File: config.mk
export PLATFORM = ihp-sg13g2
export DESIGN_NAME = mips_multicycle_control
export DESIGN_NICKNAME = d
export VERILOG_FILES = /design/src/rtl/mips_multicycle_control.sv
export SDC_FILE = /design/constraint.sdc
export NUM_CORES = 1
export LEC_CHECK = 0
export BUFFER_PORTS_ARGS = -buffer_cell sg13g2_buf_2
export CAP_MARGIN = 20
export CORE_AREA = 20 20 83 86
export DETAILED_ROUTE_END_ITERATION = 8
export DIE_AREA = 0 0 103 106
export GPL_TIMING_DRIVEN = 0
export HOLD_SLACK_MARGIN = 0.05
export SYNTH_ARGS = -nofsm -noshare
export SYNTH_HDL_FRONTEND = slang
export SYNTH_SLANG_ARGS = --single-unit
File: constraint.sdc
create_clock -name clk -period 2 [get_ports clk]
set_clock_uncertainty 0.05 [all_clocks]
set_input_delay 0 -clock clk [delete_from_list [all_inputs] [get_ports clk]]
set_output_delay 0 -clock clk [all_outputs]
set_load 0.005 [all_outputs]
File: src/rtl/mips_multicycle_control.sv
// Main control FSM of the multi-cycle MIPS core: walks each latched instruction
// through FETCH/DECODE/... and decodes every datapath strobe from the current state.
module mips_multicycle_control #(
  parameter int HALT_FUNCT = 63,
  parameter int ALU_OP_W   = 3
) (
  input  logic                clk,
  input  logic                rst_n,
  input  logic [5:0]          op_i,
  input  logic [5:0]          funct_i,
  input  logic                zero_i,
  output logic                iord_o,
  output logic                mem_write_o,
  output logic                ir_write_o,
  output logic                reg_dst_o,
  output logic                mem_to_reg_o,
  output logic                reg_write_o,
  output logic                alu_src_a_o,
  output logic [1:0]          alu_src_b_o,
  output logic                imm_zext_o,
  output logic [ALU_OP_W-1:0] alu_op_o,
  output logic [1:0]          pc_src_o,
  output logic                pc_en_o,
  output logic [3:0]          state_o,
  output logic                illegal_o,
  output logic                halted_o
);

  typedef enum logic [3:0] {
    S_FETCH        = 4'd0,
    S_DECODE       = 4'd1,
    S_MEMADDR      = 4'd2,
    S_MEMREAD      = 4'd3,
    S_MEMWRITEBACK = 4'd4,
    S_MEMWRITE     = 4'd5,
    S_EXECUTE      = 4'd6,
    S_ALUWRITEBACK = 4'd7,
    S_BRANCH       = 4'd8,
    S_IEXECUTE     = 4'd9,
    S_IWRITEBACK   = 4'd10,
    S_JUMP         = 4'd11,
    S_HALT         = 4'd12
  } mips_state_e;

  typedef enum logic [5:0] {
    OP_RTYPE = 6'h00,
    OP_J     = 6'h02,
    OP_BEQ   = 6'h04,
    OP_BNE   = 6'h05,
    OP_ADDI  = 6'h08,
    OP_ADDIU = 6'h09,
    OP_SLTI  = 6'h0A,
    OP_SLTIU = 6'h0B,
    OP_ANDI  = 6'h0C,
    OP_ORI   = 6'h0D,
    OP_LUI   = 6'h0F,
    OP_LW    = 6'h23,
    OP_SW    = 6'h2B
  } mips_op_e;

  localparam logic [ALU_OP_W-1:0] ALU_ADD   = ALU_OP_W'(0);
  localparam logic [ALU_OP_W-1:0] ALU_SUB   = ALU_OP_W'(1);
  localparam logic [ALU_OP_W-1:0] ALU_FUNCT = ALU_OP_W'(2);
  localparam logic [ALU_OP_W-1:0] ALU_AND   = ALU_OP_W'(3);
  localparam logic [ALU_OP_W-1:0] ALU_OR    = ALU_OP_W'(4);
  localparam logic [ALU_OP_W-1:0] ALU_SLT   = ALU_OP_W'(5);
  localparam logic [ALU_OP_W-1:0] ALU_SLTU  = ALU_OP_W'(6);
  localparam logic [ALU_OP_W-1:0] ALU_LUI   = ALU_OP_W'(7);

  mips_state_e state;
  mips_state_e decode_next;
  logic        op_legal;
  logic        pc_write;
  logic        branch;

  // Unsupported opcodes (JAL, byte/half loads/stores, LL/SC, unknown) fall back to FETCH.
  always_comb begin
    decode_next = S_FETCH;
    op_legal    = 1'b1;
    case (op_i)
      OP_LW, OP_SW:   decode_next = S_MEMADDR;
      OP_RTYPE:       decode_next = (funct_i == 6'(HALT_FUNCT)) ? S_HALT : S_EXECUTE;
      OP_BEQ, OP_BNE: decode_next = S_BRANCH;
      OP_ADDI, OP_ADDIU, OP_SLTI, OP_SLTIU,
      OP_ANDI, OP_ORI, OP_LUI: decode_next = S_IEXECUTE;
      OP_J:           decode_next = S_JUMP;
      default:        op_legal = 1'b0;
    endcase
  end

  always_ff @(posedge clk) begin
    if (!rst_n) begin
      state <= S_FETCH;
    end else begin
      case (state)
        S_FETCH:        state <= S_DECODE;
        S_DECODE:       state <= decode_next;
        S_MEMADDR:      state <= (op_i == OP_LW) ? S_MEMREAD : S_MEMWRITE;
        S_MEMREAD:      state <= S_MEMWRITEBACK;
        S_EXECUTE:      state <= S_ALUWRITEBACK;
        S_IEXECUTE:     state <= S_IWRITEBACK;
        S_HALT:         state <= S_HALT;
        default:        state <= S_FETCH;
      endcase
    end
  end

  // Everything is forced low while reset is asserted so no write can slip out.
  always_comb begin
    iord_o       = 1'b0;
    mem_write_o  = 1'b0;
    ir_write_o   = 1'b0;
    reg_dst_o    = 1'b0;
    mem_to_reg_o = 1'b0;
    reg_write_o  = 1'b0;
    alu_src_a_o  = 1'b0;
    alu_src_b_o  = 2'b00;
    imm_zext_o   = 1'b0;
    alu_op_o     = ALU_ADD;
    pc_src_o     = 2'b00;
    pc_write     = 1'b0;
    branch       = 1'b0;
    illegal_o    = 1'b0;
    halted_o     = 1'b0;
    state_o      = 4'd0;
    if (rst_n) begin
      state_o = state;
      case (state)
        S_FETCH: begin
          ir_write_o  = 1'b1;
          alu_src_b_o = 2'b01;
          pc_write    = 1'b1;
        end
        S_DECODE: begin
          alu_src_b_o = 2'b11;
          illegal_o   = !op_legal;
        end
        S_MEMADDR: begin
          alu_src_a_o = 1'b1;
          alu_src_b_o = 2'b10;
        end
        S_MEMREAD: iord_o = 1'b1;
        S_MEMWRITEBACK: begin
          reg_write_o  = 1'b1;
          mem_to_reg_o = 1'b1;
        end
        S_MEMWRITE: begin
          iord_o      = 1'b1;
          mem_write_o = 1'b1;
        end
        S_EXECUTE: begin
          alu_src_a_o = 1'b1;
          alu_op_o    = ALU_FUNCT;
        end
        S_ALUWRITEBACK: begin
          reg_dst_o   = 1'b1;
          reg_write_o = 1'b1;
        end
        S_BRANCH: begin
          alu_src_a_o = 1'b1;
          alu_op_o    = ALU_SUB;
          pc_src_o    = 2'b01;
          branch      = 1'b1;
        end
        S_IEXECUTE: begin
          alu_src_a_o = 1'b1;
          alu_src_b_o = 2'b10;
          case (op_i)
            OP_SLTI:  alu_op_o = ALU_SLT;
            OP_SLTIU: alu_op_o = ALU_SLTU;
            OP_ANDI: begin alu_op_o = ALU_AND; imm_zext_o = 1'b1; end
            OP_ORI:  begin alu_op_o = ALU_OR;  imm_zext_o = 1'b1; end
            OP_LUI:  begin alu_op_o = ALU_LUI; imm_zext_o = 1'b1; end
            default:  alu_op_o = ALU_ADD;
          endcase
        end
        S_IWRITEBACK: reg_write_o = 1'b1;
        S_JUMP: begin
          pc_src_o = 2'b10;
          pc_write = 1'b1;
        end
        S_HALT: halted_o = 1'b1;
        default: ;
      endcase
    end
    // BNE takes the branch when the operands differ, BEQ when they match.
    pc_en_o = pc_write | (branch & (zero_i ^ (op_i == OP_BNE)));
  end

endmodule
==> results of run 1 <==
[critical path, delay by kind of cell, from the launching register on]
family / cells / cell delay (ns)
DFF: 1 / 0.20
buffers and inverters: 3 / 0.36
AOI/OAI and AO/OA: 2 / 0.16
and+or+nand+nor: 2 / 0.33
[through the flow]
step	cell area (µm²)	cells	hold WS [ns]
finish	1660	159	0.0996
CTS	1660	159	0.0992
detailed placement	1630	156	0.144
floorplan	1280	116	0.00714
global placement	1590	150	0.142
global route	1660	159	0.141
[cell families after synthesis]
logic type | Yosys count | share of synthesized area, %
flip-flops | 4 | 15.6
XOR/XNOR | 4 | 4.62
AND/OR/NAND/NOR | 63 | 46.3
AO/OA/AOI/OAI | 26 | 20.1
buffers and inverters | 15 | 12.8
other | 1 | 0.577
[how the worst max path moves through the flow]
stage	cells past startpoint	slack [ns]	startpoint	endpoint
detailed placement	7	0.87	state[0]$_SDFF_PN0_	illegal_o
CTS	7	0.72	state[0]$_SDFF_PN0_	illegal_o
floorplan	5	1.18	state[1]$_SDFF_PN0_	state[1]$_SDFF_PN0_
finish	7	0.75	state[0]$_SDFF_PN0_	illegal_o
global route	7	0.60	state[0]$_SDFF_PN0_	illegal_o
global placement	4	1.03	state[2]$_SDFF_PN0_	state[3]$_SDFF_PN0_
[cell usage in the layout, fill, tap and decap left out, drive strengths merged]
cell	Yosys	final
a21o	2	2
a21oi	13	13
a221oi	1	1
a22oi	2	2
and2	5	5
buf	7	50
dfrbpq	4	4
inv	8	8
nand2	15	15
nand2b	4	4
nand3	5	5
nand4	2	2
nor2	11	11
nor2b	3	3
nor3	7	7
nor4	6	6
o21ai	8	8
or2	2	2
or4	3	3
tiehi	1	4
xnor2	1	1
xor2	3	3
[where the power goes]
part	total [mW]	internal (mW)	switching, mW
sequential	0.113	0.111	0.00155
combinational	0.0717	0.0335	0.0382
clock	0.0474	0.0292	0.0181
[routing by layer]
layer	vias to the layer above	GRT usage [%]	share of wire, %
Metal5	-	0	0.22
Metal4	2	0	2.2
Metal3	23	7.14	44
Metal2	407	13.0	53
Metal1	485	-	-
[synth_stat cells (4+ instances only)]
library cell,instances
nand3_1,5
dfrbpq_1,4
and2_1,5
nand2_1,13
nor3_1,7
nor4_1,5
inv_1,6
nor2_1,10
o21ai_1,8
a21oi_1,13
[cell type report]
class	count	area share (%)
Buffer	7	6.67
Clock buffer	3	1.64
Inverter	8	3.06
Multi-Input combinational cell	93	53.8
Sequential cell	4	11.8
Tie cell	4	1.75
Timing Repair Buffer	40	21.2
==> flow_metrics.py, run 1 <==
metrics = {
    "global_routing": {
        "grt_max_degree": 9,
        "grt-ovfl-total": 0,
        "antenna_found_initial": 0,
        "first_global_vias": 967,
        "grt_pass1_wl_mm": 5.87,
        "track_usage_pct": 4.82,
    },
    "synthesis": {
        "ys_types": 31,
        "synth_seq_area_share_pct": 15.6,
        "ys_top_cells_by_area": "dfrbpq_1, a21oi_1, nand2_1",
        "ys.flop_type": "dfrbpq_1",
        "ys_ff_latch": 4,
        "yosysTopAreaCellShare_pct": 15.6,
        "synthCells": 113,
        "yosysTopAreaCell": "dfrbpq_1",
        "syn_area_per_cell_um2": 11.1,
        "yosysWarningCount": 1,
        "synth_area_um2": 1260,
    },
    "clock_network": {
        "htree_levels": 1,
        "tritoncts": "done",
        "cts.sinks": 4,
        "cts.clk_slew.worst_paths_ns": 0.03,
        "numCtsBuffers": 3,
        "ctsResizeCount": 0,
        "insertion_delay_ns": 0.13,
        "post_cts.repair.setup_buffers": 0,
        "cts_hold_buf": 0,
        "cts.path.max_buffers": 2,
        "clock-root-buffer": "buf_2",
    },
    "setup_path": {
        "r2r-end": "state[3]$_SDFF_PN0_",
        "rr_worst_depth": 5,
        "r2r_slack_ns": 0.92,
        "critPathMaxFanout": 8,
        "arrival_ns": 1.20,
        "crit_type": "reg -> out",
        "path_cells": "buf_4, buf_1, nand2_1, nor4_1, o21ai_1, a21oi_1, buf_2",
        "critPathSlowestCell": "dfrbpq_1",
        "start_kind": "flip-flop",
        "crit_path_end_kind": "output port",
        "max_stage_delay_ns": 0.20,
        "critPathRequiredTime_ns": 1.95,
        "r2r_start": "state[2]$_SDFF_PN0_",
    },
    "final_layout": {
        "seq_area_um2": 196,
        "top_regs": "state (4)",
        "largest_reg_flops": 4,
        "regMostFlops": "state",
        "n_fill_cell": 262,
        "final_util_pct": 43.9,
        "layout-drive-gt1-share_pct": 31.4,
        "area_delta_synth_final_pct": 31.9,
        "multi_input_area_um2": 893,
        "nets": 176,
        "diodes": 0,
    },
    "timing": {
        "setup_viol": 0,
        "final.setup.tns_ns": 0,
        "rsz0062_at_grt": "no",
        "drv_slew": 0,
        "max-slew-margin-rel_pct": 90.8,
        "hold_violations": 0,
        "drv_fanout": 0,
        "layout_setup_ws_ns": 0.754,
        "max_freq_ghz": 0.803,
        "min_period_over_period_pct": 62.3,
        "tightest_slew_ns": 0.229,
        "layout_min_cycle_time_ns": 1.25,
    },
    "job": {
        "drv_cap": 0,
    },
    "routing": {
        "dr_wl_metal4_um": 80,
        "drc": 0,
        "dr_wl_metal3_mm": 1.62,
        "wl_per_cell_um": 22.9,
        "wl_mm": 3.64,
        "dr_total_vias": 917,
        "drt_iter0_drc": 81,
        "vias_per_cell": 5.77,
        "postRouteAntennaNets": 0,
        "wl_metal2_mm": 1.94,
        "drt-pass1-iter-count": 4,
    },
    "placement": {
        "finalWeightedCongestion": 0.562,
        "io_buffers": 34,
        "dpl.hpwl_mm": 3.13,
        "place_worst_setup_slack_ns": 0.871,
    },
    "power": {
        "power.total_uw": 232,
        "ir_drop_uv": 999,
        "p_per_area_nw_per_um2": 140,
        "p_leak_nw": 137,
    },
    "floorplanning": {
        "rows": 16,
        "die_w_um": 103,
        "die_area_um2": 10900,
        "start_util_pct": 33.3,
        "io_pins": 37,
        "core-area_um2": 3770,
        "nWellTaps": 0,
        "fp.dieH_um": 106,
    },
    "min_path": {
        "holdPathStages": 4,
        "hold_start": "op_i[5]",
        "hold_end": "state[3]$_SDFF_PN0_",
        "worstHoldPathType": "in -> reg",
    },
    "status": {
        "status": "complete, no violations",
    },
}
Note: power is estimated with default switching activity, not from simulation.
==> run 2: changes to the inputs <==
- clock period: 2 -> 1.3 ns (I/O delays scaled with it)
==> flow_metrics.py, run 2 (synthesized netlist as in run 1, its figures left out) <==
metrics = {
    "timing": {
        "hold_slack_ns": 0.101,
        "hold_violations": 0,
        "setup_viol": 0,
        "final.setup.tns_ns": 0,
        "layout_min_cycle_time_ns": 1.18,
        "drv_fanout": 0,
        "tightest_slew_ns": 0.229,
        "max_freq_ghz": 0.849,
        "rsz0062_at_grt": "no",
        "min_period_over_period_pct": 90.6,
        "drv_slew": 0,
        "max-slew-margin-rel_pct": 90.9,
    },
    "power": {
        "ir_drop_uv": 1540,
        "p_sw_uw": 90.4,
        "p_leak_nw": 136,
        "p_comb_share_pct": 31.3,
        "intPower_uw": 268,
        "p_per_area_nw_per_um2": 214,
        "swShare_pct": 25.2,
        "clkPwrFrac_pct": 20.3,
        "p_seq_share_pct": 48.4,
    },
    "setup_path": {
        "critPathMaxFanout": 8,
        "crit_path_end_kind": "output port",
        "crit_type": "reg -> out",
        "start_kind": "flip-flop",
        "r2r_slack_ns": 0.21,
        "r2r_start": "state[2]$_SDFF_PN0_",
        "arrival_ns": 1.13,
        "r2r-end": "state[3]$_SDFF_PN0_",
        "startpoint": "state[0]$_SDFF_PN0_",
        "rr_worst_depth": 5,
        "critPathRequiredTime_ns": 1.25,
        "cp-endpoint": "imm_zext_o",
    },
    "global_routing": {
        "antenna_found_initial": 0,
        "grt_max_degree": 9,
        "first_global_vias": 967,
        "grt-ovfl-total": 0,
        "track_usage_pct": 4.82,
        "grt_pass1_wl_mm": 5.87,
    },
    "final_layout": {
        "seq_area_um2": 196,
        "diodes": 0,
        "regMostFlops": "state",
        "area_delta_synth_final_pct": 33.0,
        "layout_commonest_cell": "buf_2",
        "top_regs": "state (4)",
        "multi_input_area_um2": 907,
        "n_fill_cell": 262,
        "final_cell_mix": "buf_2, a21oi_1, nand2_1, nor2_1, o21ai_1",
        "nets": 176,
        "largest_reg_flops": 4,
        "layout-drive-gt1-share_pct": 32.7,
    },
    "clock_network": {
        "tritoncts": "done",
        "cts.sinks": 4,
        "post_cts.repair.setup_buffers": 0,
        "cts.clk_slew.worst_paths_ns": 0.03,
        "cts.path.max_buffers": 2,
        "clock-root-buffer": "buf_2",
        "htree_levels": 1,
        "numCtsBuffers": 3,
        "cts_hold_buf": 0,
        "insertion_delay_ns": 0.13,
        "ctsResizeCount": 0,
    },
    "placement": {
        "dpl.hpwl_mm": 3.13,
        "finalWeightedCongestion": 0.562,
        "io_buffers": 34,
    },
    "floorplanning": {
        "rows": 16,
        "core-area_um2": 3770,
        "die_area_um2": 10900,
        "nWellTaps": 0,
        "start_util_pct": 33.3,
        "die_w_um": 103,
        "fp.dieH_um": 106,
        "io_pins": 37,
    },
    "routing": {
        "postRouteAntennaNets": 0,
        "drc": 0,
        "dr_total_vias": 911,
        "drt_iter0_drc": 89,
        "wl_per_cell_um": 23.1,
        "wl_mm": 3.67,
        "drt-pass1-iter-count": 4,
        "vias_per_cell": 5.73,
    },
    "job": {
        "drv_cap": 0,
    },
    "min_path": {
        "worstHoldPathType": "in -> reg",
    },
    "status": {
        "status": "complete, no violations",
    },
}
-- run 2: cell count changes in the layout (fill, tap and decap cells not counted) --
cell     delta
nand2_1     -1
nand2_2     +1
nor4_1      -1
nor4_2      +1
-- run 2: cell type report --
class	instances	share of cell area (%)
clock buffers	3	1.63
repair buffers	40	21.0
flip-flops and latches	4	11.7
plain buffers	7	6.62
multi-input cells	93	54.2
inverters	8	3.04
tie cells	4	1.74
-- run 2: worst min-delay path by stage --
stage / startpoint / to / slack [ns] / cells past startpoint
floorplan: op_i[2] / imm_zext_o / 0.007 / 2
global placement: rst_n / state[0]$_SDFF_PN0_ / 0.14 / 3
detailed placement: rst_n / state_o[1] / 0.14 / 3
CTS: op_i[5] / state[3]$_SDFF_PN0_ / 0.1 / 4
global route: op_i[4] / state[3]$_SDFF_PN0_ / 0.14 / 4
finish: op_i[5] / state[3]$_SDFF_PN0_ / 0.10 / 4
-- run 2: routing by layer --
| metal | wire, µm | vias to the layer above | GRT usage, % |
|---|---|---|---|
| Metal1 | - | 483 | - |
| Metal2 | 1960 | 404 | 13.0 |
| Metal3 | 1620 | 24 | 7.14 |
| Metal4 | 90 | 0 | 0 |
| Metal5 | 0 | - | 0 |
-- run 2: metrics by stage --
| step | instances | setup WS [ns] | util [%] | power (mW) | area (µm²) |
|---|---|---|---|---|---|
| after CTS | 159 | 0.0167 | 43.9 | 0.360 | 1660 |
| after global routing | 159 | 0.0104 | 44.3 | 0.385 | 1670 |
| after global placement | 150 | 0.327 | 42.1 | 0.280 | 1590 |
| final | 159 | 0.123 | 44.3 | 0.359 | 1670 |
| after detailed placement | 156 | 0.171 | 43.2 | 0.285 | 1630 |
| after floorplan | 116 | 0.485 | - | 0.239 | 1280 |
-- run 2: power by group through the flow --
stage          Clock [mW]  Combinational (mW)  Sequential [mW]
2_1_floorplan           0              0.0642            0.174
3_3_place_gp            0               0.105            0.175
4_1_cts            0.0757               0.110            0.173
5_1_grt            0.0876               0.124            0.174
3_5_place_dp            0               0.110            0.175
6_report           0.0729               0.112            0.174
-- run 2: worst max-delay path: stages (launching register included) --
cell      delay [ns]
dfrbpq_1        0.21
buf_4           0.11
buf_1           0.17
nand4_1         0.25
nor3_1          0.15
buf_2           0.11
==> run 3: changes to the inputs <==
- CAP_MARGIN: 20 -> 25
- clock period: 1.3 -> 1.25 ns (I/O delays scaled with it)
==> flow_metrics.py, run 3 (synthesized netlist as in run 1, its figures left out) <==
metrics = {
    "routing": {
        "wl_mm": 3.67,
        "postRouteAntennaNets": 0,
        "top_layer": "Metal4",
        "vias_per_cell": 5.72,
        "dr_wl_metal3_mm": 1.62,
        "drc": 0,
        "drt_iter0_drc": 89,
        "wl_per_cell_um": 23.1,
        "dr_wl_metal4_um": 86,
        "wl_metal2_mm": 1.96,
        "drt-pass1-iter-count": 4,
        "dr_total_vias": 910,
    },
    "final_layout": {
        "final_cell_mix": "buf_2, a21oi_1, nand2_1, nor2_1, o21ai_1",
        "regMostFlops": "state",
        "top_regs": "state (4)",
        "diodes": 0,
        "layout_commonest_cell": "buf_2",
        "final_cells": 159,
        "nets": 176,
        "layout-drive-gt1-share_pct": 33.3,
        "fin_area_um2": 1670,
        "largest_reg_flops": 4,
        "area_delta_synth_final_pct": 33.2,
    },
    "power": {
        "p_per_area_nw_per_um2": 223,
        "ir_drop_uv": 1600,
        "p_leak_nw": 136,
    },
    "floorplanning": {
        "core-area_um2": 3770,
        "fp.dieH_um": 106,
        "rows": 16,
        "nWellTaps": 0,
        "io_pins": 37,
        "start_util_pct": 33.3,
        "die_w_um": 103,
        "die_area_um2": 10900,
    },
    "timing": {
        "min_period_over_period_pct": 89.7,
        "max_freq_ghz": 0.892,
        "layout_setup_ws_ns": 0.129,
        "layout_min_cycle_time_ns": 1.12,
        "drv_fanout": 0,
        "setup_viol": 0,
        "rsz0062_at_grt": "no",
        "tightest_slew_ns": 0.219,
        "max-slew-margin-rel_pct": 91.3,
        "hold_violations": 0,
        "final.setup.tns_ns": 0,
        "hold_slack_ns": 0.102,
        "drv_slew": 0,
    },
    "setup_path": {
        "arrival_ns": 1.07,
        "crit_type": "reg -> out",
        "start_kind": "flip-flop",
        "critPathRequiredTime_ns": 1.20,
        "cpMostUsedCell": "buf_2",
        "crit_path_end_kind": "output port",
        "max_stage_delay_ns": 0.22,
        "critPathMaxFanout": 8,
        "critPathSlowestCell": "dfrbpq_1",
        "path_cells": "buf_2, buf_1, nor4_2, o21ai_1, a21oi_1, buf_2",
    },
    "global_routing": {
        "antenna_found_initial": 0,
        "grt_pass1_wl_mm": 5.90,
        "grt_max_degree": 9,
        "grt-ovfl-total": 0,
        "first_global_vias": 970,
        "track_usage_pct": 4.85,
    },
    "clock_network": {
        "numCtsBuffers": 3,
        "post_cts.repair.setup_buffers": 0,
        "cts.clk_slew.worst_paths_ns": 0.03,
        "cts_hold_buf": 0,
        "clock-root-buffer": "buf_2",
        "ctsResizeCount": 1,
        "htree_levels": 1,
        "cts.path.max_buffers": 2,
        "cts.sinks": 4,
        "insertion_delay_ns": 0.13,
        "tritoncts": "done",
    },
    "placement": {
        "placed_area_um2": 1630,
        "dpl.cell_count": 156,
        "dpl.hpwl_mm": 3.13,
        "io_buffers": 34,
        "place_worst_setup_slack_ns": 0.121,
        "finalWeightedCongestion": 0.562,
    },
    "job": {
        "drv_cap": 0,
    },
    "min_path": {
        "worstHoldPathType": "in -> reg",
    },
    "status": {
        "status": "complete, no violations",
    },
}
## run 3: cell types whose count changed in the layout (fill, tap and decap cells not counted)
| cell | previous run | this run |
|---|---|---|
| buf_2 | 39 | 40 |
| buf_1 | 7 | 6 |
## run 3: metrics by stage
stage / util [%] / total power [mW]
after floorplan: - / 0.248
after global placement: 42.1 / 0.291
after detailed placement: 43.2 / 0.296
after CTS: 44.2 / 0.375
after global routing: 44.4 / 0.401
final: 44.4 / 0.374
## run 3: critical path: cells and delay by family, from the launching register on
family / cells / cell delay, ns
buffers and inverters: 3 / 0.37
DFF: 1 / 0.22
AOI/OAI and AO/OA: 2 / 0.16
and+or+nand+nor: 1 / 0.19
## run 3: path summary, 6_finish.rpt
path         depth (start not counted)                 from  slack [ns]                   to
max                                  6  state[2]$_SDFF_PN0_        0.13            illegal_o
min                                  4              op_i[5]        0.10  state[3]$_SDFF_PN0_
max reg2reg                          5  state[2]$_SDFF_PN0_        0.15  state[3]$_SDFF_PN0_
min reg2reg                          2  state[1]$_SDFF_PN0_        0.36  state[0]$_SDFF_PN0_
## run 3: cell type report
class                           count  area (µm²)
Fill cell                         261        2100
Multi-Input combinational cell     93         907
Timing Repair Buffer               40         354
Sequential cell                     4         196
Buffer                              7         111
Inverter                            8        50.8
Tie cell                            4        29.0
Clock buffer                        3        27.2
## run 3: layer usage
metal / GRT usage, % / up-vias
Metal5: 0 / -
Metal4: 0 / 0
Metal3: 7.14 / 24
Metal2: 13.1 / 404
Metal1: - / 482
## run 3: power breakdown
| group | total [mW] | switching [mW] | internal (mW) |
|---|---|---|---|
| Combinational | 0.117 | 0.0626 | 0.0547 |
| Clock | 0.0758 | 0.0290 | 0.0467 |
| Sequential | 0.181 | 0.00254 | 0.178 |
| Total | 0.374 | 0.0941 | 0.279 |
